$ cat config.mk
export PLATFORM = ihp-sg13g2
export DESIGN_NAME = flash_pin_arbiter
export DESIGN_NICKNAME = d
export VERILOG_FILES = /design/src/rtl/flash_pin_arbiter.sv
export SDC_FILE = /design/constraint.sdc
export NUM_CORES = 1
export LEC_CHECK = 0
export ABC_AREA = 0
export BUFFER_PORTS_ARGS = -buffer_cell sg13g2_buf_4
export CAP_MARGIN = 20
export CORE_AREA = 22 22 85 88
export DETAILED_ROUTE_END_ITERATION = 16
export DIE_AREA = 0 0 107 110
export GPL_ROUTABILITY_DRIVEN = 0
export PLACE_DENSITY = 0.63
export SYNTH_ARGS = -nofsm -noshare
export SYNTH_HDL_FRONTEND = slang
export SYNTH_SLANG_ARGS = --single-unit
$ cat constraint.sdc
create_clock -name wb_clk_i -period 1.4 [get_ports wb_clk_i]
set_input_delay 0.07 -clock wb_clk_i [delete_from_list [all_inputs] [get_ports wb_clk_i]]
set_output_delay 0.07 -clock wb_clk_i [all_outputs]
set_load 0.02 [all_outputs]
$ cat src/rtl/flash_pin_arbiter.sv
// Two-master arbiter for a shared quad-SPI flash pad set; A has fixed priority, pads park during an inter-owner gap.
// Optional build macro FLASH_ARB_TIMEOUT_EN adds preemption of A after TMO_CYC cycles of B waiting.
module flash_pin_arbiter #(
    parameter int unsigned GAP_CYC = 4,
    parameter int unsigned TMO_CYC = 1024
) (
    input  logic       wb_clk_i,
    input  logic       wb_rst_i,
    input  logic       req_a,
    input  logic       csn_a,
    input  logic       sclk_a,
    input  logic       doe_a,
    input  logic [3:0] do_a,
    input  logic       req_b,
    input  logic       csn_b,
    input  logic       sclk_b,
    input  logic       doe_b,
    input  logic [3:0] do_b,
    output logic       gnt_a,
    output logic       gnt_b,
    output logic [3:0] di_a,
    output logic [3:0] di_b,
    output logic       fcen,
    output logic       fsclk,
    output logic       fdoe,
    output logic [3:0] fdo,
    input  logic [3:0] fdi,
    output logic       preempt_o
);

    typedef enum logic [1:0] {IDLE, OWN_A, OWN_B, GAP} state_t;

    localparam logic [7:0] GAP_LOAD = 8'(GAP_CYC - 1);

    state_t     state_q, state_d;
    logic [7:0] gap_cnt_q, gap_cnt_d;
    logic       preempt;
    logic       b_first;

`ifdef FLASH_ARB_TIMEOUT_EN
    localparam logic [15:0] TMO_LIM = 16'(TMO_CYC - 1);

    logic [15:0] tmo_cnt_q, tmo_cnt_d;
    logic        bpri_q, bpri_d;

    always_comb begin
        preempt = (state_q == OWN_A) && (tmo_cnt_q >= TMO_LIM) && csn_a;
        b_first = bpri_q && req_b;
        tmo_cnt_d = 16'd0;
        if (state_q == OWN_A && req_b)
            tmo_cnt_d = (tmo_cnt_q == 16'hFFFF) ? tmo_cnt_q : tmo_cnt_q + 16'd1;
        bpri_d = bpri_q;
        if (preempt)
            bpri_d = 1'b1;
        else if (state_q == IDLE && state_d == OWN_B)
            bpri_d = 1'b0;
    end

    always_ff @(posedge wb_clk_i) begin
        if (wb_rst_i) begin
            tmo_cnt_q <= 16'd0;
            bpri_q    <= 1'b0;
        end else begin
            tmo_cnt_q <= tmo_cnt_d;
            bpri_q    <= bpri_d;
        end
    end
`else
    assign preempt = 1'b0;
    assign b_first = 1'b0;
`endif

    always_comb begin
        state_d   = state_q;
        gap_cnt_d = gap_cnt_q;
        case (state_q)
            IDLE: begin
                if (b_first)    state_d = OWN_B;
                else if (req_a) state_d = OWN_A;
                else if (req_b) state_d = OWN_B;
            end
            OWN_A: begin
                // Release waits for chip-select high so a transaction is never cut.
                if (preempt || (!req_a && csn_a)) begin
                    state_d   = GAP;
                    gap_cnt_d = GAP_LOAD;
                end
            end
            OWN_B: begin
                if (!req_b && csn_b) begin
                    state_d   = GAP;
                    gap_cnt_d = GAP_LOAD;
                end
            end
            default: begin
                if (gap_cnt_q == 8'd0) state_d = IDLE;
                else                   gap_cnt_d = gap_cnt_q - 8'd1;
            end
        endcase
    end

    always_ff @(posedge wb_clk_i) begin
        if (wb_rst_i) begin
            state_q   <= IDLE;
            gap_cnt_q <= 8'd0;
        end else begin
            state_q   <= state_d;
            gap_cnt_q <= gap_cnt_d;
        end
    end

    always_comb begin
        gnt_a     = (state_q == OWN_A);
        gnt_b     = (state_q == OWN_B);
        preempt_o = preempt;
        fcen      = 1'b1;
        fsclk     = 1'b0;
        fdoe      = 1'b0;
        fdo       = 4'd0;
        if (gnt_a) begin
            fcen  = csn_a;
            fsclk = sclk_a;
            fdoe  = doe_a;
            fdo   = do_a;
        end else if (gnt_b) begin
            fcen  = csn_b;
            fsclk = sclk_b;
            fdoe  = doe_b;
            fdo   = do_b;
        end
        di_a = gnt_a ? fdi : 4'd0;
        di_b = gnt_b ? fdi : 4'd0;
    end

endmodule

### Yosys cells after proc, flatten, opt, wreduce, memory -nomap -nowiden

Cells that the tools add are included.

* bits in registers: 10
* input port bits: 22
* output and inout bits: 18
* word-level logic and storage cells: 39

* $add $sub $neg: 1
* eq/ne operators: 6
* muxes and demuxes: 20
* bitwise gates (word level): 1
* reductions and logical operators: 9

Operators by type and width (count)
* two-way mux 8 bit: 3
* one-hot mux 8 bit (3 select lines): 1
* two-way mux 4 bit: 4
* two-way mux 2 bit: 5
* zero test 8 bit: 1
* AND reduction 4 bit: 2
* subtractor 8 x 1 -> 8 bit (second input constant): 1
* two-way mux 1 bit: 6
* inequality test 3 bit (second input constant): 2
* one-hot mux 2 bit (3 select lines): 1
* inequality test 2 x 1 -> 1 bit (second input constant): 2
* nonzero test 4 bit: 1
* == test 2 x 1 -> 1 bit (second input constant): 1
* == test 2 bit (second input constant): 1
* logical AND 1 bit: 2
* zero test 1 bit: 2
* zero test 2 bit: 1
* NOT 1 bit: 1

### Logic depth before layout (Yosys ltp)

Gate-level depths: netlist (run 1).

* depth in word-level cells: 4
* mapped depth: 7
* gate-level depth less buffers: 4

### Worst setup path after synthesis (run 1)

OpenSTA, ideal clock, no wires.

* kind: flip-flop to flip-flop
* start point: register state_q[0]
* end point: register gap_cnt_q[1]
* setup time: 0.138 ns
* arrival: 0.882 ns
* data required time: 1.262 ns
* path slack: 0.380 ns
* stages on the path, launching flop included: 8
* buffers on the path: 3
* period minus slack after synthesis: 1.020 ns
* cells stage by stage: dfrbpq_1 > buf_16 > and2_1 > buf_4 > and4_1 > buf_4 > or4_1 > a221oi_1

* longest elaborated chain between the ends: 3
* elaborated cells on any way between the ends: 9
* classes of those cells: eq/ne (5); mux (1); bitwise (1); reduce/logical (2)

Ends and longest elaborated chain
* start: declaration: RTL line 35 `state_t state_q, state_d;`
* start signal: assignment: RTL line 107 `state_q <= state_d;`
* == test 2 x 1 -> 1 bit (tied with other cells): RTL line 76 `case (state_q)`
* inequality test 3 bit (no source line) (tied with other cells)
* AND reduction 4 bit (no source line)
* end signal: assignment: RTL line 108 `gap_cnt_q <= gap_cnt_d;`
* end: declaration: RTL line 36 `logic [7:0] gap_cnt_q, gap_cnt_d;`

Several ways; a longest one is shown, not always the timed one.
A chain may end at the register's enable or synchronous reset.

### Worst setup path in the final report (run 1)

* start point: register state_q[1]
* end point: output fdo[1]

* longest elaborated chain between the ends: 3
* elaborated cells on any way between the ends: 4
* classes of those cells: eq/ne (2); mux (2)

Ends and longest elaborated chain
* == test 2 bit: RTL line 114 `gnt_b = (state_q == OWN_B);`
* two-way mux 4 bit: RTL line 125 `end else if (gnt_b) begin`
* two-way mux 4 bit (*): RTL line 120 `if (gnt_a) begin`
* end: declaration: RTL line 26 `output logic [3:0] fdo,`

Every way passes the cells marked *; elsewhere a longest branch is shown, timed or not.

==> load_flow_metrics.sql, run 1 <==
INSERT INTO impl_metrics (metric_group, metric, value, unit) VALUES
('clock_tree', 'cts_setup_buffers', '0', ''),
('synthesis', 'ys_types', '27', ''),
('placed_design', 'placement.io_buffers', '38', ''),
('worst_setup_path', 'path_cells', 'buf_1, nor2b_1, buf_1, a22oi_1, inv_1, buf_4', ''),
('floorplanning', 'core.rowCount', '17', ''),
('cells_and_area', 'layout.cells.most_common_list', 'sg13g2_buf_4, sg13g2_inv_1, sg13g2_and2_1', ''),
('worst_setup_path', 'critPathLaunchType', 'flip-flop', ''),
('power_and_ir_drop', 'total_power', '0.0007388', 'W'),
('floorplanning', 'die-area', '11770', 'um^2'),
('grt', 'antenna_found_initial', '0', ''),
('grt', 'grt.total_usage', '4.699', '%'),
('synthesis', 'ys_ff_latch', '10', ''),
('timing', 'timing_max_transition_violations_final', '0', ''),
('clock_tree', 'worstSkewPairLatency', '0.16', 'ns'),
('cells_and_area', 'diodes', '0', ''),
('timing', 'clock-skew-final', '0.001268', 'ns'),
('worst_setup_path', 'critical-path-slowest-cell', 'sg13g2_dfrbpq_1', ''),
('synthesis', 'sequential_share_of_the_synthesized_area', '33.55', '%'),
('worst_setup_path', 'critical_path_class', 'flip-flop to primary output', ''),
('drt', 'total_via_count_in_the_routed_design', '857', ''),
('timing', 'final_critical_path_required_period', '1.246', 'ns'),
('clock_tree', 'cts-buffers-inserted', '3', ''),
('placed_design', 'dp.cells', '153', ''),
('drt', 'detail_route.wirelength.metal2', '2427', 'um'),
('power_and_ir_drop', 'p_per_area', '366.2', 'nW/um^2'),
('outcome', 'result_of_the_run', 'finished, final reports clean', ''),
('run', 'cap_viol_max_count', '0', ''),
('grt', 'vias_in_the_first_global_route', '854', ''),
('drt', 'metal3WireLength', '1316', 'um'),
('timing', 'worstMarginPinSlew', '0.2792', 'ns'),
('cells_and_area', 'syn_to_final_growth', '38.14', '%'),
('floorplanning', 'tap_cells', '0', ''),
('drt', 'detail_route.first_pass.iterations', '4', ''),
('timing', 'achievable-frequency', '802.5', 'MHz'),
('grt', 'grt_pass1_wl', '5904', 'um'),
('timing', 'rsz0062_at_grt', 'false', ''),
('synthesis', 'avgSynthCellArea', '13.40', 'um^2'),
('worst_setup_path', 'worst-endpoint-required', '1.33', 'ns'),
('drt', 'dr.first_iter.drc_count', '71', ''),
('worst_setup_path', 'critPathBufInv', '4', ''),
('floorplanning', 'core_area', '4041', 'um^2'),
('floorplanning', 'die_height', '110', 'um'),
('grt', 'grt_start_max_net_pins', '9', ''),
('clock_tree', 'post_cts_sizing_count', '0', ''),
('timing', 'slew_headroom', '88.87', '%'),
('synthesis', 'yosysWarningCount', '1', ''),
('drt', 'drtAntennaViolNets', '0', ''),
('grt', 'globalRoute.totalOverflow', '0', ''),
('placed_design', 'dp_hpwl', '3285', 'um'),
('power_and_ir_drop', 'leakage_power_summed_over_all_cells', '137.7', 'nW'),
('worst_setup_path', 'crit_path_most_repeated_cell', 'sg13g2_buf_1', ''),
('floorplanning', 'io_pins', '40', ''),
('clock_tree', 'cts-root-to-sink-buffers', '2', ''),
('synthesis', 'synth_flop_type', 'sg13g2_dfrbpq_1', ''),
('timing', 'final.period_utilization', '89.00', '%'),
('cells_and_area', 'layout-drive-gt1-share', '28.85', '%'),
('cells_and_area', 'fillCellCount', '253', ''),
('worst_setup_path', 'critical_path_arrival', '1.18', 'ns'),
('clock_tree', 'cts_num_sinks', '10', ''),
('power_and_ir_drop', 'worst_ir_drop_vdd', '6.345', 'mV'),
('drt', 'routed_wl', '3806', 'um'),
('timing', 'final-hold-violation-count', '0', ''),
('drt', 'routedWlPerCell', '24.40', 'um'),
('timing', 'report.final.setup_viol', '0', ''),
('worst_setup_path', 'slowest_delay', '0.22', 'ns'),
('floorplanning', 'initial_core_util', '36.15', '%'),
('clock_tree', 'htree_num_levels', '1', ''),
('clock_tree', 'cts.clk_slew.worst_paths', '0.06', 'ns'),
('cells_and_area', 'layout.cells.non_filler', '156', ''),
('synthesis', 'post_synth_instance_area', '1461', 'um^2'),
('timing', 'max_fanout_violation_count', '0', '');
[cells in the mapped netlist (3+ instances only)]
cell type | number | share of area [%]
sg13g2_a21oi_1 | 8 | 5.0
sg13g2_o21ai_1 | 4 | 2.5
sg13g2_nand2_1 | 6 | 3.0
sg13g2_nor2_1 | 8 | 4.0
sg13g2_buf_1 | 4 | 2.0
sg13g2_nor3_2 | 3 | 3.4
sg13g2_nor2b_1 | 4 | 2.5
sg13g2_a221oi_1 | 4 | 4.0
sg13g2_nor3_1 | 3 | 1.9
sg13g2_a22oi_1 | 9 | 6.7
sg13g2_dfrbpq_1 | 10 | 34
sg13g2_inv_1 | 15 | 5.6
sg13g2_and2_1 | 12 | 7.5
[final cells by class]
class	instances	area, um^2	share of cell area (%)
timing repair buffer	43	587.9	29.14
inverter	15	81.65	4.047
multi-input combinational	74	751.2	37.23
tie	11	79.83	3.957
clock buffer	3	27.22	1.349
sequential	10	489.9	24.28
[path summary, 6_finish.rpt]
kind                             start                         to  slack, ns  cells past startpoint
max reg2reg    state_q[0]$_SDFFE_PP0P_  gap_cnt_q[2]$_SDFFE_PP0P_       0.21                      5
min                           wb_rst_i  gap_cnt_q[6]$_SDFFE_PP0P_       0.04                      2
min reg2reg  gap_cnt_q[7]$_SDFFE_PP0P_  gap_cnt_q[7]$_SDFFE_PP0P_       0.30                      2
max            state_q[1]$_SDFFE_PP0P_                     fdo[1]       0.15                      6
[kinds of logic after synthesis]
kind of cell / Yosys count / synth area share [%]
AOI/OAI and AO/OA: 25 / 18.12
xor gates and xnor gates: 2 / 1.988
buffers and inverters: 23 / 14.29
DFF: 10 / 33.55
muxes: 1 / 1.243
other: 2 / 0.9940
and+or+nand+nor: 46 / 29.82
[metrics by stage]
step / hold WS [ns] / setup slack, ns / instance area (um^2) / util (%)
3_3_place_gp: 0.2093 / 0.3199 / 1987 / 49.17
5_1_grt: 0.03282 / 0.03839 / 2018 / 49.93
2_1_floorplan: 0.2134 / 0.3798 / 1526 / -
3_5_place_dp: 0.2177 / 0.2697 / 1987 / 49.17
6_report: 0.04003 / 0.1539 / 2018 / 49.93
4_1_cts: 0.03950 / 0.09293 / 2014 / 49.84
[report_power, final]
part / switching, W / internal [W]
Combinational: 0.000119 / 0.000112
Sequential: 0.00000867 / 0.000398
Clock: 0.0000581 / 0.0000426
[metal layers]
| layer | vias up | part of all wire, % | GRT usage [%] |
|---|---|---|---|
| Metal5 | - | 0 | 0 |
| Metal4 | 0 | 1.6 | 0 |
| Metal3 | 15 | 35 | 5.541 |
| Metal2 | 381 | 64 | 14.26 |
| Metal1 | 461 | - | - |
[flip-flops by register name, summed over array words and instances, names as in the netlist]
name and count:
gap_cnt_q 8, state_q 2
No activity file was read; power rests on OpenSTA's default activity.
==> run 2: changes to the inputs <==
- ABC_AREA: 0 -> 1
- PLACE_DENSITY: 0.63 -> 0.64
==> run 2 against run 1 <==
Sequential share of layout area down 1.6 points. Wire length fell by 6.4%. Area after synthesis rose by 2.5%. Global-route usage is essentially flat. Non-clock buffer count down 1. Combinational power grew to 4.8 times the previous value.
==> load_flow_metrics.sql, run 2 <==
INSERT INTO impl_metrics (metric_group, metric, value, unit) VALUES
('outcome', 'result_of_the_run', 'finished, final reports clean', ''),
('worst_setup_path', 'worst-endpoint-required', '1.33', 'ns'),
('timing', 'clock-skew-final', '0.001192', 'ns'),
('clock_tree', 'post_cts_hold_buffer_count', '0', ''),
('drt', 'route.detailed.vias_per_inst', '4.869', ''),
('worst_setup_path', 'critical_path_arrival', '1.13', 'ns'),
('synthesis', 'synth_flop_type', 'sg13g2_dfrbpq_1', ''),
('cells_and_area', 'layout.cells.most_common_list', 'sg13g2_buf_4, sg13g2_inv_1, sg13g2_nand2_1', ''),
('synthesis', 'ys_ff_latch', '10', ''),
('floorplanning', 'die_w', '107', 'um'),
('power_and_ir_drop', 'comb_power_share', '60.9', '%'),
('clock_tree', 'worstSkewPairLatency', '0.16', 'ns'),
('floorplanning', 'tap_cells', '0', ''),
('grt', 'grt_start_max_net_pins', '9', ''),
('power_and_ir_drop', 'p_seq_share', '33.4', '%'),
('cells_and_area', 'num-nets-final', '207', ''),
('floorplanning', 'core.rowCount', '17', ''),
('cells_and_area', 'multi_input_area', '814.7', 'um^2'),
('timing', 'max_fanout_violation_count', '0', ''),
('power_and_ir_drop', 'share_of_power_burned_in_the_clock_network', '5.7', '%'),
('worst_setup_path', 'r2r_setup_slack', '0.21', 'ns'),
('grt', 'globalRoute.totalOverflow', '0', ''),
('power_and_ir_drop', 'power.switching_fraction', '41.52', '%'),
('clock_tree', 'cts-buffers-inserted', '3', ''),
('synthesis', 'synth_top_cell_by_area', 'sg13g2_dfrbpq_1', ''),
('timing', 'final_critical_path_required_period', '1.198', 'ns'),
('synthesis', 'avgSynthCellArea', '11.43', 'um^2'),
('placed_design', 'dp_hpwl', '3122', 'um'),
('clock_tree', 'cts.clk_slew.worst_paths', '0.06', 'ns'),
('clock_tree', 'htree_num_levels', '1', ''),
('timing', 'final-hold-violation-count', '0', ''),
('synthesis', 'synth.cells.most_frequent', 'sg13g2_inv_1, sg13g2_nand2_1, sg13g2_nor2_1, sg13g2_o21ai_1, sg13g2_dfrbpq_1', ''),
('synthesis', 'syn-instance-count', '131', ''),
('cells_and_area', 'layout.cells.most_common', 'sg13g2_buf_4', ''),
('drt', 'wl_metal4', '16', 'um'),
('power_and_ir_drop', 'leakage_power_summed_over_all_cells', '128.9', 'nW'),
('drt', 'drc', '0', ''),
('synthesis', 'yosys.cell_count.top_type', 'sg13g2_inv_1', ''),
('drt', 'detail_route.wirelength.metal2', '1821', 'um'),
('clock_tree', 'cts_num_sinks', '10', ''),
('synthesis', 'post_synth_instance_area', '1497', 'um^2'),
('power_and_ir_drop', 'net_switching_power', '0.0007538', 'W'),
('timing', 'rsz0062_at_grt', 'false', ''),
('timing', 'report.final.setup_viol', '0', ''),
('cells_and_area', 'layout-drive-gt1-share', '31.69', '%'),
('synthesis', 'sequential_share_of_the_synthesized_area', '32.73', '%'),
('cells_and_area', 'fillCellCount', '251', ''),
('drt', 'detail_route.first_pass.iterations', '2', ''),
('grt', 'grt_pass1_wl', '6055', 'um'),
('timing', 'final.period_utilization', '85.57', '%'),
('run', 'cap_viol_max_count', '0', ''),
('power_and_ir_drop', 'total_power', '0.001815', 'W'),
('timing', 'setup_total_negative_slack', '0', 'ns'),
('synthesis', 'yosysWarningCount', '1', ''),
('floorplanning', 'core_area', '4041', 'um^2'),
('worst_setup_path', 'peak_fanout_along_the_critical_path', '8', ''),
('worst_hold_path', 'timing.hold.worst.class', 'input port to flip-flop', ''),
('timing', 'timing_max_transition_violations_final', '0', ''),
('clock_tree', 'cts_tree', 'done', ''),
('clock_tree', 'root_buffer_selected_by_cts', 'sg13g2_buf_2', ''),
('placed_design', 'placement.io_buffers', '38', ''),
('clock_tree', 'post_cts_sizing_count', '0', ''),
('timing', 'slew_headroom', '89.56', '%'),
('power_and_ir_drop', 'p_per_area', '841.5', 'nW/um^2'),
('cells_and_area', 'diodes', '0', ''),
('floorplanning', 'die-area', '11770', 'um^2'),
('synthesis', 'ys_types', '22', ''),
('timing', 'worstMarginPinSlew', '0.2618', 'ns'),
('grt', 'vias_in_the_first_global_route', '1030', ''),
('worst_setup_path', 'critical_path_class', 'flip-flop to primary output', ''),
('worst_setup_path', 'critPathLaunchType', 'flip-flop', ''),
('drt', 'routedWlPerCell', '19.48', 'um'),
('clock_tree', 'cts-root-to-sink-buffers', '2', ''),
('floorplanning', 'io_pins', '40', ''),
('power_and_ir_drop', 'power_report.internal_total', '0.001061', 'W'),
('power_and_ir_drop', 'worst_ir_drop_vdd', '12.54', 'mV'),
('floorplanning', 'die_height', '110', 'um'),
('timing', 'achievable-frequency', '834.7', 'MHz'),
('floorplanning', 'initial_core_util', '37.05', '%'),
('cells_and_area', 'largestRegisters', 'gap_cnt_q: 8 flops, state_q: 2 flops', ''),
('cells_and_area', 'largest_reg_flops', '8', ''),
('cells_and_area', 'syn_to_final_growth', '44.12', '%'),
('grt', 'antenna_found_initial', '0', ''),
('worst_setup_path', 'endpoint_kind', 'primary output', ''),
('synthesis', 'synth.area.top_cells', 'sg13g2_dfrbpq_1, sg13g2_inv_1, sg13g2_nand2_1, sg13g2_nor2_1, sg13g2_nor3_2', ''),
('drt', 'routed_wl', '3564', 'um'),
('drt', 'drtAntennaViolNets', '0', ''),
('cells_and_area', 'regArea', '489.9', 'um^2'),
('drt', 'total_via_count_in_the_routed_design', '891', ''),
('grt', 'grt.total_usage', '4.690', '%'),
('synthesis', 'synthDominantCellAreaShare', '32.73', '%'),
('clock_tree', 'cts_setup_buffers', '0', ''),
('drt', 'dr.first_iter.drc_count', '35', ''),
('cells_and_area', 'largest_register', 'gap_cnt_q', ''),
('drt', 'metal3WireLength', '1726', 'um');
## run 2: changes by cell type in the layout (fill, tap and decap cells not counted), moves of 8 or more
cell            change
sg13g2_nor2_1       +8
sg13g2_a22oi_1      -8
sg13g2_o21ai_1      +8
sg13g2_and2_1      -11
sg13g2_inv_1       +13
sg13g2_nand2_1     +12
## run 2: per-stage QoR
| step | utilization, % | cells | cell area (um^2) | hold slack (ns) | setup WS [ns] |
|---|---|---|---|---|---|
| 6_report | 53.39 | 183 | 2157 | 0.09313 | 0.2020 |
| 5_1_grt | 53.39 | 183 | 2157 | 0.08483 | 0.04149 |
| 4_1_cts | 53.39 | 183 | 2157 | 0.08730 | 0.1864 |
| 3_5_place_dp | 52.72 | 180 | 2130 | 0.2664 | 0.2234 |
| 3_3_place_gp | 52.72 | 180 | 2130 | 0.2665 | 0.2314 |
| 2_1_floorplan | - | 140 | 1562 | 0.1227 | 0.3471 |
## run 2: power groups by stage
| stage | Clock [W] | Combinational [W] | Sequential, W |
|---|---|---|---|
| global route | 0.000119 | 0.00123 | 0.000617 |
| finish | 0.000104 | 0.00110 | 0.000607 |
| detailed placement | 0 | 0.00111 | 0.000615 |
| CTS | 0.000107 | 0.00112 | 0.000607 |
| floorplan | 0 | 0.000735 | 0.000600 |
| global placement | 0 | 0.00110 | 0.000613 |
## run 2: layout make-up
type	count	area share (%)
clock buffer	3	1.262
tie	11	3.701
inverter	29	7.569
timing repair buffer	42	27.00
sequential	10	22.71
multi-input combinational	88	37.76
## run 2: logic make-up after synthesis
| logic type | count (synthesis) | share of synthesized area, % |
|---|---|---|
| AOI/OAI and AO/OA | 21 | 12.85 |
| and+or+nand+nor | 66 | 40.61 |
| xor gates and xnor gates | 1 | 0.9697 |
| DFF | 10 | 32.73 |
| other | 2 | 0.9697 |
| buffers and inverters | 31 | 11.88 |
## run 2: routing by layer
metal,GRT usage [%],up-vias,share of wire [%]
Metal5,0,-,0
Metal4,0,0,0.45
Metal3,8.280,6,48
Metal2,10.70,383,51
Metal1,-,502,-
## run 2: final timing paths
path,start,to,cells past startpoint
max,state_q[1]$_SDFFE_PP0P_,fdo[3],6
min,wb_rst_i,state_q[0]$_SDFFE_PP0P_,2
max reg2reg,gap_cnt_q[0]$_SDFFE_PP0P_,gap_cnt_q[6]$_SDFFE_PP0P_,8
min reg2reg,gap_cnt_q[3]$_SDFFE_PP0P_,gap_cnt_q[3]$_SDFFE_PP0P_,2
## run 2: worst max-delay path, stage by stage, from the launching register on
cell             delay, ns
sg13g2_dfrbpq_1       0.23
sg13g2_inv_1          0.06
sg13g2_nor2_1         0.17
sg13g2_inv_1          0.10
sg13g2_buf_1          0.15
sg13g2_o21ai_1        0.12
sg13g2_buf_4          0.13
==> run 3: changes to the inputs <==
- clock period: 1.4 -> 1.55 ns (I/O delays scaled with it)
==> run 3 against run 2 <==
First-iteration DRC count is 11% higher. Largest power group unchanged. Wire length is 0.51% higher. Global-route usage is 0.17 points lower. Highest routed layer unchanged. Total power is 10% lower. Sequential power is 9.1% lower. Clock power is 12% lower.
==> load_flow_metrics.sql, run 3 (same netlist as run 2, synthesis figures left out) <==
INSERT INTO impl_metrics (metric_group, metric, value, unit) VALUES
('worst_setup_path', 'critical-path-slowest-cell', 'sg13g2_dfrbpq_1', ''),
('placed_design', 'placement.io_buffers', '38', ''),
('grt', 'antenna_found_initial', '0', ''),
('drt', 'dr.first_iter.drc_count', '39', ''),
('timing', 'report.final.setup_viol', '0', ''),
('floorplanning', 'tap_cells', '0', ''),
('timing', 'setup_total_negative_slack', '0', 'ns'),
('drt', 'routedWlPerCell', '19.68', 'um'),
('worst_setup_path', 'endpoint_kind', 'flip-flop', ''),
('floorplanning', 'die-area', '11770', 'um^2'),
('timing', 'final.period_utilization', '87.62', '%'),
('run', 'cap_viol_max_count', '0', ''),
('timing', 'final-hold-violation-count', '0', ''),
('power_and_ir_drop', 'worst_ir_drop_vdd', '6.985', 'mV'),
('clock_tree', 'cts-buffers-inserted', '3', ''),
('floorplanning', 'io_pins', '40', ''),
('cells_and_area', 'largest_reg_flops', '8', ''),
('worst_setup_path', 'worst-endpoint-required', '1.60', 'ns'),
('worst_setup_path', 'critical_path_arrival', '1.41', 'ns'),
('drt', 'total_via_count_in_the_routed_design', '908', ''),
('floorplanning', 'die_height', '110', 'um'),
('cells_and_area', 'fillCellCount', '268', ''),
('worst_setup_path', 'peak_fanout_along_the_critical_path', '8', ''),
('worst_setup_path', 'family_with_the_most_delay_on_the_worst_path', 'simple AND/OR/NAND/NOR gates', ''),
('clock_tree', 'cts-root-to-sink-buffers', '2', ''),
('worst_setup_path', 'slowest_delay', '0.22', 'ns'),
('timing', 'rsz0062_at_grt', 'false', ''),
('cells_and_area', 'num-nets-final', '206', ''),
('cells_and_area', 'largestRegisters', 'gap_cnt_q: 8 flops, state_q: 2 flops', ''),
('grt', 'grt_start_max_net_pins', '9', ''),
('timing', 'final_critical_path_required_period', '1.358', 'ns'),
('worst_hold_path', 'timing.hold.worst.class', 'input port to flip-flop', ''),
('drt', 'detail_route.first_pass.iterations', '4', ''),
('worst_setup_path', 'critical_path_class', 'flip-flop to flip-flop', ''),
('placed_design', 'dp_hpwl', '3078', 'um'),
('clock_tree', 'worstSkewPairLatency', '0.16', 'ns'),
('timing', 'timing_max_transition_violations_final', '0', ''),
('drt', 'routed_wl', '3582', 'um'),
('drt', 'drc', '0', ''),
('clock_tree', 'cts.clk_slew.worst_paths', '0.06', 'ns'),
('floorplanning', 'core_area', '4041', 'um^2'),
('floorplanning', 'core.rowCount', '17', ''),
('timing', 'max_fanout_violation_count', '0', ''),
('cells_and_area', 'layout-drive-gt1-share', '31.32', '%'),
('cells_and_area', 'syn_to_final_growth', '43.52', '%'),
('clock_tree', 'post_cts_hold_buffer_count', '0', ''),
('cells_and_area', 'layout.cells.most_common_list', 'sg13g2_buf_4, sg13g2_inv_1, sg13g2_nand2_1', ''),
('timing', 'worstMarginPinSlew', '0.2423', 'ns'),
('drt', 'drtAntennaViolNets', '0', ''),
('outcome', 'result_of_the_run', 'finished, final reports clean', ''),
('clock_tree', 'cts_setup_buffers', '0', ''),
('floorplanning', 'die_w', '107', 'um'),
('cells_and_area', 'layout.cells.most_common', 'sg13g2_buf_4', ''),
('placed_design', 'place_worst_setup_slack', '0.2237', 'ns'),
('timing', 'slew_headroom', '90.34', '%'),
('power_and_ir_drop', 'leakage_power_summed_over_all_cells', '126.4', 'nW'),
('cells_and_area', 'finalCoreUtilization', '53.17', '%'),
('grt', 'grt.total_usage', '4.520', '%'),
('timing', 'setup_ws', '0.1919', 'ns'),
('grt', 'grt_pass1_wl', '5839', 'um'),
('floorplanning', 'initial_core_util', '37.05', '%'),
('clock_tree', 'htree_num_levels', '1', ''),
('clock_tree', 'cts_num_sinks', '10', ''),
('clock_tree', 'root_buffer_selected_by_cts', 'sg13g2_buf_2', ''),
('clock_tree', 'post_cts_sizing_count', '0', ''),
('drt', 'route.detailed.vias_per_inst', '4.989', ''),
('power_and_ir_drop', 'p_per_area', '757.5', 'nW/um^2'),
('timing', 'achievable-frequency', '736.3', 'MHz'),
('worst_setup_path', 'path_cells', 'nor2_2, nand3_1, nor3_2, nand4_1, nand2_2, buf_1, inv_4, nor2_2, nor3_2', ''),
('grt', 'vias_in_the_first_global_route', '940', ''),
('worst_setup_path', 'critPathBufInv', '2', ''),
('worst_setup_path', 'critPathLaunchType', 'flip-flop', ''),
('grt', 'globalRoute.totalOverflow', '0', ''),
('timing', 'clock-skew-final', '0.001387', 'ns'),
('cells_and_area', 'largest_register', 'gap_cnt_q', ''),
('clock_tree', 'cts_tree', 'done', ''),
('cells_and_area', 'diodes', '0', '');
==> run 3: changes by cell type in the layout (fill, tap and decap cells not counted), sizes merged <==
| cell | delta |
|---|---|
| buf | -1 |
==> run 3: area by class of cell <==
type / instances / area, um^2 / share of cell area, %
Inverter: 29 / 163.3 / 7.601
Sequential cell: 10 / 489.9 / 22.80
Multi-Input combinational cell: 88 / 814.7 / 37.92
Tie cell: 11 / 79.83 / 3.716
Timing Repair Buffer: 41 / 573.4 / 26.69
Clock buffer: 3 / 27.22 / 1.267
==> run 3: worst paths after layout <==
kind,to,cells after the start,slack (ns),startpoint
worst max-delay path,gap_cnt_q[1]$_SDFFE_PP0P_,9,0.19,gap_cnt_q[0]$_SDFFE_PP0P_
worst min-delay path,state_q[0]$_SDFFE_PP0P_,2,0.09,wb_rst_i
worst max register to register,gap_cnt_q[1]$_SDFFE_PP0P_,9,0.19,gap_cnt_q[0]$_SDFFE_PP0P_
worst min register to register,gap_cnt_q[3]$_SDFFE_PP0P_,2,0.31,gap_cnt_q[3]$_SDFFE_PP0P_
==> run 3: per-stage QoR <==
| stage | instances | instance area [um^2] | total power [W] | hold WS (ns) |
|---|---|---|---|---|
| 2_1_floorplan | 140 | 1562 | 0.001206 | 0.1302 |
| 5_1_grt | 182 | 2148 | 0.001758 | 0.08751 |
| 4_1_cts | 182 | 2148 | 0.001639 | 0.09332 |
| 3_5_place_dp | 179 | 2121 | 0.001542 | 0.2732 |
| 6_report | 182 | 2148 | 0.001627 | 0.09053 |
| 3_3_place_gp | 179 | 2121 | 0.001531 | 0.2691 |
==> run 3: where the power goes <==
part / internal [W] / total (W) / switching [W]
registers: 0.000489 / 0.000552 / 0.0000636
clock network: 0.0000385 / 0.0000914 / 0.0000528
logic: 0.000422 / 0.000984 / 0.000562
total: 0.000949 / 0.00163 / 0.000678
==> run 3: worst register-to-register path, stage by stage, from the launching register on <==
cell and delay (ns):
sg13g2_dfrbpq_1 0.22, sg13g2_nor2_2 0.11, sg13g2_nand3_1 0.21, sg13g2_nor3_2 0.14
sg13g2_nand4_1 0.14, sg13g2_nand2_2 0.06, sg13g2_buf_1 0.18, sg13g2_inv_4 0.09
sg13g2_nor2_2 0.07, sg13g2_nor3_2 0.04
==> run 3: routing by layer <==
layer	global-route usage, %	vias to the layer above	wire length [um]	part of all wire, %
Metal1	-	499	-	-
Metal4	0	0	65	1.8
Metal2	10.99	395	1863	52
Metal3	7.452	14	1653	46
Metal5	0	-	0	0
